### src/rtl/arb_pkg.sv
// arb_pkg: shared state type, default parameters and index-width helper for the arbiter
package arb_pkg;
  typedef enum logic [1:0] {S_IDLE, S_ISSUE, S_WAIT, S_RESPOND} state_e;
  localparam int NUM_REQ_DEF = 4;
  localparam int DATA_WIDTH_DEF = 16;
  localparam int TIMEOUT_CYCLES_DEF = 255;
  function automatic int idx_w(input int n);
    return (n > 1) ? $clog2(n) : 1;
  endfunction
endpackage

### src/rtl/rr_priority_picker.sv
// rr_priority_picker: first set request at or after the pointer, searched cyclically
module rr_priority_picker import arb_pkg::*; #(
  parameter int N = NUM_REQ_DEF,
  parameter int IW = idx_w(NUM_REQ_DEF)
) (
  input  logic [N-1:0]  req_i,
  input  logic [IW-1:0] ptr_i,
  output logic [N-1:0]  grant_o,
  output logic [IW-1:0] idx_o
);
  // walk offsets from farthest to nearest so the nearest valid requester wins
  always_comb begin
    grant_o = '0;
    idx_o = '0;
    for (int k = N - 1; k >= 0; k--) begin
      if (req_i[(int'(ptr_i) + k) % N]) begin
        grant_o = '0;
        grant_o[(int'(ptr_i) + k) % N] = 1'b1;
        idx_o = IW'((int'(ptr_i) + k) % N);
      end
    end
  end
endmodule

### src/rtl/rr_compute_arbiter.sv
// rr_compute_arbiter: round-robin sharing of one compute datapath among requesters
module rr_compute_arbiter import arb_pkg::*; #(
  parameter int NUM_REQ = NUM_REQ_DEF,
  parameter int DATA_WIDTH = DATA_WIDTH_DEF,
  parameter int TIMEOUT_CYCLES = TIMEOUT_CYCLES_DEF
) (
  input  logic                          clk_i,
  input  logic                          rst_i,
  input  logic [NUM_REQ-1:0]            req_valid_i,
  input  logic [NUM_REQ*DATA_WIDTH-1:0] req_data_i,
  output logic [NUM_REQ-1:0]            req_ready_o,
  output logic                          dp_start_o,
  output logic [DATA_WIDTH-1:0]         dp_operand_o,
  input  logic                          dp_done_i,
  input  logic [DATA_WIDTH-1:0]         dp_result_i,
  output logic [NUM_REQ-1:0]            rsp_valid_o,
  output logic [DATA_WIDTH-1:0]         rsp_data_o,
  output logic                          rsp_error_o,
  output logic [idx_w(NUM_REQ)-1:0]     grant_id_o,
  output logic                          busy_o
);
  localparam int IW = idx_w(NUM_REQ);
  localparam int CW = $clog2(TIMEOUT_CYCLES + 1);
  state_e state_q, state_d;
  logic [IW-1:0] ptr_q, ptr_d, gid_q, gid_d, pick_idx;
  logic [NUM_REQ-1:0] pick_grant;
  logic [DATA_WIDTH-1:0] op_q, op_d, res_q, res_d;
  logic err_q, err_d;
  logic [CW-1:0] cnt_q, cnt_d;
  logic resp;
  rr_priority_picker #(.N(NUM_REQ), .IW(IW)) u_pick (
    .req_i(req_valid_i),
    .ptr_i(ptr_q),
    .grant_o(pick_grant),
    .idx_o(pick_idx)
  );
  // next-state: accept in IDLE, pulse start, wait for done or timeout (done wins a tie), respond
  always_comb begin
    state_d = state_q;
    ptr_d = ptr_q;
    gid_d = gid_q;
    op_d = op_q;
    res_d = res_q;
    err_d = err_q;
    cnt_d = cnt_q;
    case (state_q)
      S_IDLE: if (|req_valid_i) begin
        state_d = S_ISSUE;
        gid_d = pick_idx;
        op_d = req_data_i[pick_idx*DATA_WIDTH +: DATA_WIDTH];
      end
      S_ISSUE: begin
        state_d = S_WAIT;
        cnt_d = '0;
      end
      S_WAIT: if (dp_done_i) begin
        state_d = S_RESPOND;
        res_d = dp_result_i;
        err_d = 1'b0;
      end else if (cnt_q == CW'(TIMEOUT_CYCLES - 1)) begin
        state_d = S_RESPOND;
        res_d = '0;
        err_d = 1'b1;
      end else begin
        cnt_d = cnt_q + 1'b1;
      end
      default: begin
        state_d = S_IDLE;
        ptr_d = (gid_q == IW'(NUM_REQ - 1)) ? '0 : gid_q + 1'b1;
      end
    endcase
  end
  // state register with synchronous reset clearing every stored value
  always_ff @(posedge clk_i) begin
    if (rst_i) begin
      state_q <= S_IDLE;
      ptr_q <= '0;
      gid_q <= '0;
      op_q <= '0;
      res_q <= '0;
      err_q <= 1'b0;
      cnt_q <= '0;
    end else begin
      state_q <= state_d;
      ptr_q <= ptr_d;
      gid_q <= gid_d;
      op_q <= op_d;
      res_q <= res_d;
      err_q <= err_d;
      cnt_q <= cnt_d;
    end
  end
  // outputs decoded from state; responses are zero outside RESPOND
  always_comb begin
    resp = state_q == S_RESPOND;
    req_ready_o = (state_q == S_IDLE && !rst_i) ? pick_grant : '0;
    dp_start_o = state_q == S_ISSUE;
    dp_operand_o = op_q;
    rsp_valid_o = resp ? NUM_REQ'(1) << gid_q : '0;
    rsp_data_o = resp ? res_q : '0;
    rsp_error_o = resp & err_q;
    grant_id_o = gid_q;
    busy_o = state_q != S_IDLE;
  end
endmodule
### config.mk
export PLATFORM = asap7
export DESIGN_NAME = rr_compute_arbiter
export DESIGN_NICKNAME = d
export VERILOG_FILES = /design/src/rtl/arb_pkg.sv /design/src/rtl/rr_priority_picker.sv /design/src/rtl/rr_compute_arbiter.sv
export SDC_FILE = /design/constraint.sdc
export NUM_CORES = 1
export LEC_CHECK = 0
export BUFFER_PORTS_ARGS = -buffer_cell BUFx2_ASAP7_75t_R
export CAP_MARGIN = 20
export CORE_MARGIN = 1.2
export CORE_UTILIZATION = 45
export CORNER = WC
export CTS_CLUSTER_SIZE = 40
export DETAILED_ROUTE_END_ITERATION = 10
export GPL_TIMING_DRIVEN = 0
export PLACE_DENSITY_LB_ADDON = 0.2
export SLEW_MARGIN = 20
export SYNTH_ARGS = -nofsm -noshare
export SYNTH_HDL_FRONTEND = slang
export SYNTH_SLANG_ARGS = --single-unit
### constraint.sdc
# times in ps, capacitances in fF
create_clock -name clk_i -period 427 [get_ports clk_i]
set_input_delay 0 -clock clk_i [delete_from_list [all_inputs] [get_ports clk_i]]
set_output_delay 0 -clock clk_i [all_outputs]
set_load 0.5 [all_outputs]
==> out/results.tsv, run 1 <==
stage	metric	value	unit
run_status	status	finished clean	
worst_setup_path	worstPathRequired	514	ps
global_route	grt_first_pass_wirelength	2080	um
timing	timing.hold.ws	9.43	ps
worst_setup_path	start_kind	register	
die	dieArea	162	um^2
flow_run	cap_violations	0	
timing	tightest_slew	147	ps
route	avgViaCountPerCell	6.83	
die	die_y	12.7	um
layout	drive_gt1_frac	0.625	
timing	rsz0062_at_grt	false	
route	num_vias	4674	
timing	slew_headroom	0.540	
clock_tree	cts_buffers	5	
global_route	busiest_layer	M2	
synth	synthArstFlopShare	0	
layout	nets	696	
layout	mostFrequentLayoutCells	BUFx2 (227), OA211x2 (71), DFFHQNx1 (47), OA21x2 (38), NOR2x1 (36)	
global_route	grt_pass1_vias	4576	
die	io_pins	132	
synth	ys_ff_latch	47	
timing	fmax	2.40	GHz
clock_tree	cts_root_buffer	BUFx2	
layout	nFillCells	569	
clock_tree	cts_tree	done	
synth	synth_cell_types	27	
timing	hold_violations	0	
timing	setup_viol	0	
synth	syn_inst	404	
global_route	grt_use_m2	0.199	
synth	syn_nets	491	
synth	yosysWarningCount	1	
place	portBuffers	128	
layout	area_delta_synth_final	37.0	%
place	gp_congestion	0.545	
layout	final_common_cell	BUFx2	
timing	slew_viol_final	0	
place	dp_slack	-11.6	ps
global_route	track_usage	0.0963	
global_route	grt_max_degree	18	
clock_tree	clkSlewWorstSetupHoldPaths	71	ps
route	initialDrtViolationCount	122	
route	routed_wl	1310	um
synth	post_synth.cell_area_avg	0.119	um^2
min_path	hold_path_class	input port to register	
place	hpwl	974	um
route	drtPass1Iterations	4	
timing	finalCritPeriodShare	0.976	
global_route	grt.overflow.total	0	
die	rows	37	
pwr	power_leakage	872	nW
global_route	grt_use_m4	0.0284	
die	die_width	12.7	um
pwr	power	0.274	mW
layout	seq_area	13.7	um^2
clock_tree	htree_num_levels	2	
pwr	vdd_drop_max	1.94	mV
die	core_region_area	102	um^2
layout	diodes	0	
timing	final.setup_skew	10.3	ps
synth	ys_seq_area_frac	0.286	
clock_tree	clock_latency	88	ps
timing	period_minus_slack	417	ps
worst_setup_path	path_class	register to register	
worst_setup_path	cp.arrival	504	ps
synth	synth_ff_type	DFFHQNx1	
pwr	power_density	4170	nW/um^2
clock_tree	clock_path_buffers	2	
worst_setup_path	cp-end-kind	register	
timing	fin_setup_tns	0	ps
route	drc	0	
die	start_util	0.468	
timing	finalWorstSetupSlack	10.2	ps
synth	syn_area	48.0	um^2
worst_setup_path	critPathMaxFanout	10	
clock_tree	clock_sinks	47	
route	routedWlPerCell	1.92	um
layout	multi_input_area	29.5	um^2
route	ant_nets	0	
global_route	gr-usage-m3	0.191	
==> sequential cells by signal, indices dropped and copies added, names as in the netlist <==
name          flops
dp_operand_o     16
err_q             1
res_q            16
state_q           2
ptr_q             2
grant_id_o        2
cnt_q             8
==> power breakdown <==
part / switching [mW] / internal [mW] / total, mW
Combinational: 0.0464 / 0.0614 / 0.109
Sequential: 0.00340 / 0.115 / 0.118
Clock: 0.0341 / 0.0129 / 0.0470
Total: 0.0839 / 0.189 / 0.274
==> metrics by stage <==
stage	instance area (um^2)	cells	util
finish	65.7	684	0.641
global route	65.7	684	0.641
CTS	64.9	679	0.633
detailed placement	59.4	606	0.580
global placement	59.4	606	0.580
floorplan	48.0	404	-
==> final timing paths <==
kind,from,to,slack [ps],cells after the start
setup reg to reg,ptr_q[0],dp_operand_o[13],10,8
setup / recovery,ptr_q[0],dp_operand_o[13],10,8
hold / removal,dp_result_i[1],res_q[1],9,6
hold reg to reg,cnt_q[5],cnt_q[5],97,2
==> cell usage after synthesis (all sizes together), types with 2 or more instances <==
library cell   n  area, um^2
AND2          11       0.962
XOR2           3       0.481
OA211         71        8.28
OR2            6       0.525
AOI21          2       0.233
AO221         17        2.48
OAI21          7       0.816
DFFHQN        47        13.7
OR3            6       0.525
BUF           42        3.50
NAND2         28        2.45
INV           32        1.41
OR4            4       0.408
OA21          38        3.88
AND3          23        2.01
AO21          24        2.10
NOR2          36        3.15
==> worst max-delay path: stages (launching register included) <==
cell and delay (ps):
DFFHQNx1 92, BUFx6f 36, NAND2x2 21, OA211x2 60
BUFx6f 33, BUFx3 39, OA211x2 54, AO21x1 36
AO221x1 44
==> repair_timing <==
| item | in CTS | in global routing |
|---|---|---|
| hold buffers | 62 | 0 |
| setup endpoints to repair | 32 | 41 |
| resized for setup | 5 | 13 |
| setup buffers | 5 | 5 |
| endpoints found under the hold margin | 28 | 0 |
| pin swaps | 1 | 0 |
==> routing by layer <==
metal	wire length (um)	up-vias
M7	0	-
M1	-	1861
M6	0	0
M5	107	0
M3	624	308
M2	455	2416
M4	128	89
==> kinds of logic after synthesis <==
group | after synthesis | synth area share
buffers and inverters | 74 | 0.102
AND/OR/NAND/NOR | 116 | 0.214
XOR/XNOR | 4 | 0.0134
AO/OA/AOI/OAI | 163 | 0.385
flip-flops | 47 | 0.286
==> area by class of cell <==
| class | count | area share |
|---|---|---|
| repair buffers | 200 | 0.222 |
| multi-input cells | 283 | 0.449 |
| clock inverters | 2 | 0.00222 |
| plain buffers | 40 | 0.0564 |
| flip-flops and latches | 47 | 0.209 |
| well taps | 74 | 0.0329 |
| inverters | 32 | 0.0218 |
| clock buffers | 6 | 0.00666 |
Power figures use the tool's default switching activity.
==> run 2, diff against run 1 <==
Settings changed: CORE_MARGIN 1.2 to default.
==> run 2 against run 1 <==
Worst setup slack got worse by 6.5 ps; combinational power barely moved; clock power rose by 44%; critical path depth down 1; register-to-register slack got worse by 7 ps; critical path type unchanged; highest routed layer unchanged.
==> out/results.tsv, run 2 (synthesis results as in run 1) <==
stage	metric	value	unit	change
run_status	status	finished clean		
route	avgViaCountPerCell	6.66		-2.6%
worst_setup_path	cp-end-kind	register		
die	die_width	12.3	um	-3.1%
place	hpwl	948	um	-2.7%
worst_setup_path	r2r_cells	7		-1
layout	area_delta_synth_final	39.2	%	
clock_tree	cts_root_buffer	BUFx2		
timing	slew_headroom	0.538		-0.00243
timing	setup_viol	0		unchanged
die	io_pins	132		unchanged
worst_setup_path	crit_chain	OR5x1 -> OR4x1 -> AOI21x1 -> BUFx2 -> OA21x2 -> NOR2x1 -> BUFx2		
layout	nets	702		+0.86%
clock_tree	clkSlewWorstSetupHoldPaths	69	ps	about the same
layout	final_common_cell	BUFx2		
timing	rsz0062_at_grt	true		
global_route	gr-usage-m3	0.195		+0.00457
global_route	grt.overflow.total	0		unchanged
clock_tree	cts_buffers	5		unchanged
route	initialDrtViolationCount	114		-6.6%
worst_setup_path	start_kind	register		
die	core_region_area	102	um^2	unchanged
place	portBuffers	128		unchanged
timing	timing.hold.ws	9.01	ps	-0.421 ps
worst_setup_path	r2r-end	res_q[3]		
worst_setup_path	worstPathRequired	526	ps	+12 ps
flow_run	cap_violations	0		unchanged
route	routed_wl	1280	um	-2.9%
global_route	grt_use_m2	0.212		+0.0124
worst_setup_path	slowest_delay	96	ps	+3 ps
min_path	hold_path_class	input port to register		
global_route	grt_pass1_vias	4441		-3.0%
clock_tree	clock_path_buffers	2		unchanged
global_route	grt_first_pass_wirelength	1990	um	-4.4%
layout	nFillCells	595		+4.6%
min_path	whs_path_depth	6		unchanged
layout	drive_gt1_frac	0.628		+0.00366
pwr	power	0.296	mW	+8.2%
worst_setup_path	critPathMaxFanout	7		-3
die	die_y	12.3	um	-3.1%
pwr	power_leakage	899	nW	+3.0%
worst_setup_path	worst_path_max_delay_cell	DFFHQNx1		
global_route	grt_use_m4	0.0331		+0.00462
route	ant_nets	0		unchanged
die	dieArea	152	um^2	-6.2%
global_route	busiest_layer	M2		
clock_tree	clock_latency	87	ps	about the same
timing	tightest_slew	148	ps	+0.778 ps
die	rows	37		unchanged
worst_setup_path	path_common_cell	BUFx2		
clock_tree	htree_num_levels	2		unchanged
layout	mostFrequentLayoutCells	BUFx2 (231), OA211x2 (71), DFFHQNx1 (47), OA21x2 (38), NOR2x1 (36)		
route	routedWlPerCell	1.85	um	-3.7%
timing	hold_violations	0		unchanged
timing	slew_viol_final	0		unchanged
route	drtPass1Iterations	4		unchanged
min_path	min_from	dp_done_i		
timing	fmax	2.36	GHz	-1.5%
worst_setup_path	cp.arrival	522	ps	+18 ps
timing	period_minus_slack	423	ps	+6.52 ps
place	gp_congestion	0.531		-2.5%
global_route	track_usage	0.100		+0.00371
min_path	hold_path_end	cnt_q[0]		
layout	diodes	0		unchanged
worst_setup_path	rr_startpoint	cnt_q[5]		
timing	final.setup_skew	9.16	ps	-1.18 ps
die	start_util	0.468		unchanged
worst_setup_path	regToRegSetupSlack	4	ps	-7 ps
global_route	grt_max_degree	18		unchanged
route	num_vias	4594		-1.7%
route	drc	0		unchanged
timing	finalCritPeriodShare	0.991		+0.0153
pwr	vdd_drop_max	1.74	mV	-11%
pwr	power_density	4440	nW/um^2	+6.4%
clock_tree	cts_tree	done		
clock_tree	clock_sinks	47		unchanged
worst_setup_path	path_class	register to register		
run 2: cell types whose count changed in the layout (fill, tap and decap cells not counted), moves of 2 or more:
cell	delta
BUFx2	+4
INVx3	-2
BUFx6f	+2
BUFx3	-3
BUFx4f	+3
run 2: worst max-delay path by stage:
| stage | from | endpoint | cells after the start |
|---|---|---|---|
| after floorplan | cnt_q[1] | res_q[10] | 6 |
| after global placement | cnt_q[1] | res_q[13] | 6 |
| after detailed placement | cnt_q[1] | res_q[12] | 6 |
| after CTS | state_q[1] | res_q[14] | 8 |
| after global routing | cnt_q[5] | res_q[4] | 7 |
| final | cnt_q[5] | res_q[3] | 7 |
run 2: metrics by stage:
| stage | util | cells | worst slack [ps] | area (um^2) | setup TNS, ps |
|---|---|---|---|---|---|
| floorplan | - | 404 | 23.4 | 48.0 | 0 |
| global placement | 0.580 | 606 | -6.12 | 59.4 | -71.0 |
| detailed placement | 0.580 | 606 | -10.8 | 59.4 | -110 |
| CTS | 0.637 | 678 | -1.20 | 65.3 | -2.49 |
| global route | 0.651 | 690 | -9.40 | 66.7 | -19.2 |
| finish | 0.651 | 690 | 3.68 | 66.7 | 0 |
run 2: cell type report:
| cell class | count | area, um^2 | share of cell area |
|---|---|---|---|
| multi-input combinational | 283 | 29.5 | 0.442 |
| buffer | 39 | 3.75 | 0.0561 |
| timing repair buffer | 207 | 15.2 | 0.227 |
| inverter | 32 | 1.43 | 0.0214 |
| clock buffer | 7 | 0.919 | 0.0138 |
| sequential | 47 | 13.7 | 0.205 |
| tap | 74 | 2.16 | 0.0323 |
| clock inverter | 1 | 0.102 | 0.00153 |
run 2: power breakdown:
part | switching [mW] | internal [mW] | total [mW]
clock network | 0.0351 | 0.0326 | 0.0677
registers | 0.00328 | 0.115 | 0.118
logic | 0.0467 | 0.0629 | 0.110
total | 0.0851 | 0.210 | 0.296
run 2: what timing repair did:
| item | CTS | global route |
|---|---|---|
| hold buffers | 61 | 1 |
| resized for setup | 6 | 14 |
| cloned | 0 | 0 |
| hold endpoints to repair | 28 | 1 |
| pin swaps | 0 | 5 |
| endpoints found under the setup margin | 32 | 44 |
| setup buffers | 5 | 12 |
run 2: layer usage:
layer	routed length [um]	share of wire
M6	0	0
M3	592	0.46
M5	99	0.078
M4	132	0.10
M2	451	0.35
M7	0	0
run 2: critical path: cells and delay by family, from the launching register on:
family	cells	cell delay (ps)
compound gates	2	88
buf+inv	2	78
flops	1	96
simple gates	3	172
==> run 3, diff against run 2 <==
--- a/config.mk
+++ b/config.mk
@@ -9,3 +9,3 @@
 export CAP_MARGIN = 20
-export CORE_UTILIZATION = 45
+export CORE_UTILIZATION = 52
 export CORNER = WC
@@ -14,2 +14,3 @@
 export GPL_TIMING_DRIVEN = 0
+export MAX_ROUTING_LAYER = M5
 export PLACE_DENSITY_LB_ADDON = 0.2
==> constraint.sdc (replaced) <==
# times in ps, capacitances in fF
create_clock -name clk_i -period 427 [get_ports clk_i]
set_input_delay 85.4 -clock clk_i [delete_from_list [all_inputs] [get_ports clk_i]]
set_output_delay 85.4 -clock clk_i [all_outputs]
set_load 0.5 [all_outputs]
==> run 3 against run 2 <==
The flow now finishes with violations (setup timing); count of clock-buffer cells in the layout fell by 1; combinational power barely moved; worst setup slack got worse by 25 ps; via count fell by 0.61%; fmax fell by 5.5%; first-iteration DRC count rose by 41%; non-clock buffer count fell by 50; critical path depth rose by 2; sequential share of layout area rose by 0.35 points; clock power fell by 32%; utilization rose by 7.5 points; critical endpoint is now dp_operand_o[7].
==> out/results.tsv, run 3 (synthesis results as in run 1) <==
stage	metric	value	unit	change
timing	timing.hold.ws	35.9	ps	+26.9 ps
timing	setup_viol	25		+25
global_route	track_usage	0.141		+0.0415
clock_tree	cts_root_buffer	BUFx2		
layout	mostFrequentLayoutCells	BUFx2 (140), OA211x2 (72), DFFHQNx1 (47), OA21x2 (38), BUFx3 (36)		
layout	fin_area	65.6	um^2	-1.7%
layout	nets	653		-7.0%
route	route.m3.wl	629	um	+6.3%
timing	fmax	2.23	GHz	-5.5%
layout	nFillCells	526		-12%
die	io_pins	132		unchanged
worst_setup_path	path_class	register to register		
route	num_vias	4566		-0.61%
place	portBuffers	128		unchanged
global_route	grt_pass1_vias	4340		-2.3%
layout	fin_util	0.727		+0.0753
route	ant_nets	0		unchanged
worst_setup_path	rr_startpoint	ptr_q[1]		
timing	rsz0062_at_grt	true		
worst_setup_path	r2r-end	dp_operand_o[7]		
place	placedInstanceArea	59.3	um^2	-0.20%
pwr	vdd_drop_max	1.72	mV	-1.2%
pwr	p_switching	0.0850	mW	-0.12%
worst_setup_path	worstPathRequired	515	ps	-10 ps
timing	hold_violations	0		unchanged
run_status	status	finished with violations		
die	rows	35		-5.4%
worst_setup_path	cp.arrival	536	ps	+14 ps
worst_setup_path	start_kind	register		
flow_run	cap_violations	0		unchanged
global_route	grt.overflow.total	0		unchanged
pwr	p_sw_frac	0.306		+0.0188
clock_tree	hold_buffers	0		-100%
worst_setup_path	startpoint	ptr_q[1]		
route	top_layer_used	M5		
timing	slew_viol_final	0		unchanged
clock_tree	cts_buffers	5		unchanged
pwr	pwr-share-seq	0.427		+0.028
layout	diodes	0		unchanged
global_route	grt_first_pass_wirelength	1940	um	-2.3%
pwr	power_leakage	935	nW	+4.1%
route	wl_m4	125	um	-5.3%
timing	tightest_slew	100	ps	-47.9 ps
clock_tree	cts_tree	done		
route	routedWlPerCell	2.03	um	+9.6%
clock_tree	clock_sinks	47		unchanged
layout	drive_gt1_frac	0.635		+0.00667
pwr	internal_power	0.192	mW	-8.8%
clock_tree	clock_latency	84	ps	-3 ps
route	drtPass1Iterations	5		+1
die	core_region_area	90.3	um^2	-12%
place	gp_congestion	0.539		+1.4%
die	die_width	11.6	um	-5.8%
timing	finalWorstSetupSlack	-20.9	ps	-24.6 ps
timing	final.setup_skew	10.0	ps	+0.850 ps
worst_setup_path	r2r_cells	9		+2
place	hpwl	942	um	-0.57%
worst_setup_path	cp-end-kind	register		
clock_tree	clkSlewWorstSetupHoldPaths	67	ps	-2 ps
min_path	hold_path_class	input port to register		
layout	area_delta_synth_final	36.8	%	
pwr	pwr-share-clk	0.166		-0.063
route	avgViaCountPerCell	7.17		+7.7%
timing	slew_headroom	0.687		+0.150
run_status	failed_checks	setup timing		
worst_setup_path	critPathMaxFanout	6		-1
clock_tree	htree_num_levels	2		unchanged
die	start_util	0.531		+0.0631
die	die_y	11.6	um	-5.8%
die	dieArea	135	um^2	-11%
clock_tree	clock_path_buffers	2		unchanged
global_route	grt_max_degree	18		unchanged
pwr	power_density	4230	nW/um^2	-4.7%
timing	finalCritPeriodShare	1.05		+0.0576
route	drc	0		unchanged
timing	period_minus_slack	448	ps	+24.6 ps
pwr	pwr-share-comb	0.407		+0.034
worst_setup_path	crit_end	dp_operand_o[7]		
layout	final_common_cell	BUFx2		
worst_setup_path	regToRegSetupSlack	-21	ps	-25 ps
route	wirelength_m2	449	um	-0.44%
route	routed_wl	1290	um	+1.2%
route	initialDrtViolationCount	161		+41%
run 3: cell count changes in the layout (fill, tap and decap cells not counted), sizes merged:
cell and change:
INV +1, OA211 +1, BUF -51
run 3: area by class of cell:
cell class | count | area [um^2] | area share
multi-input cells | 284 | 30.8 | 0.469
flip-flops and latches | 47 | 13.7 | 0.209
repair buffers | 159 | 13.1 | 0.200
plain buffers | 37 | 3.94 | 0.0600
well taps | 70 | 2.04 | 0.0311
inverters | 32 | 1.47 | 0.0224
clock buffers | 6 | 0.437 | 0.00667
clock inverters | 2 | 0.146 | 0.00222
run 3: worst min path at each step:
stage	startpoint	endpoint	slack [ps]	depth (start not counted)
after global routing	rst_i	res_q[15]	30	2
after detailed placement	cnt_q[5]	cnt_q[5]	100	2
final	rst_i	res_q[2]	36	2
after CTS	rst_i	res_q[3]	33	2
after floorplan	cnt_q[5]	cnt_q[5]	95	2
after global placement	cnt_q[5]	cnt_q[5]	99	2
run 3: through the flow:
stage	setup TNS [ps]	total power, mW	instances	setup slack, ps
CTS	-188	0.271	629	-23.1
global route	-915	0.287	637	-40.2
floorplan	0	0.193	404	23.1
global placement	-335	0.219	602	-19.1
finish	-416	0.278	637	-20.9
detailed placement	-380	0.220	602	-19.9
run 3: power by group through the flow:
stage	logic (mW)	registers, mW	clock network (mW)
6_report	0.113	0.119	0.0460
5_1_grt	0.117	0.119	0.0502
4_1_cts	0.106	0.118	0.0469
3_5_place_dp	0.0973	0.122	0
3_3_place_gp	0.0965	0.122	0
2_1_floorplan	0.0706	0.122	0
run 3: repair_timing:
action,in CTS,in global routing
cloned,2,6
setup buffers,22,3
pin swaps,14,7
gates resized for setup,45,67
endpoints found under the setup margin,40,55
run 3: worst max-delay path, stage by stage (launching register included):
cell and delay, ps:
DFFHQNx1 88, BUFx3 37, BUFx3 30, BUFx6f 26, OAI21x1 16, AO221x2 77, BUFx6f 38, OA211x2 53
OA21x2 38, AO221x1 48
run 3: routing by layer:
layer	vias up	track usage
M7	-	-
M6	0	-
M5	0	0.0462
M4	81	0.0219
M3	359	0.224
M2	2348	0.236
M1	1778	-
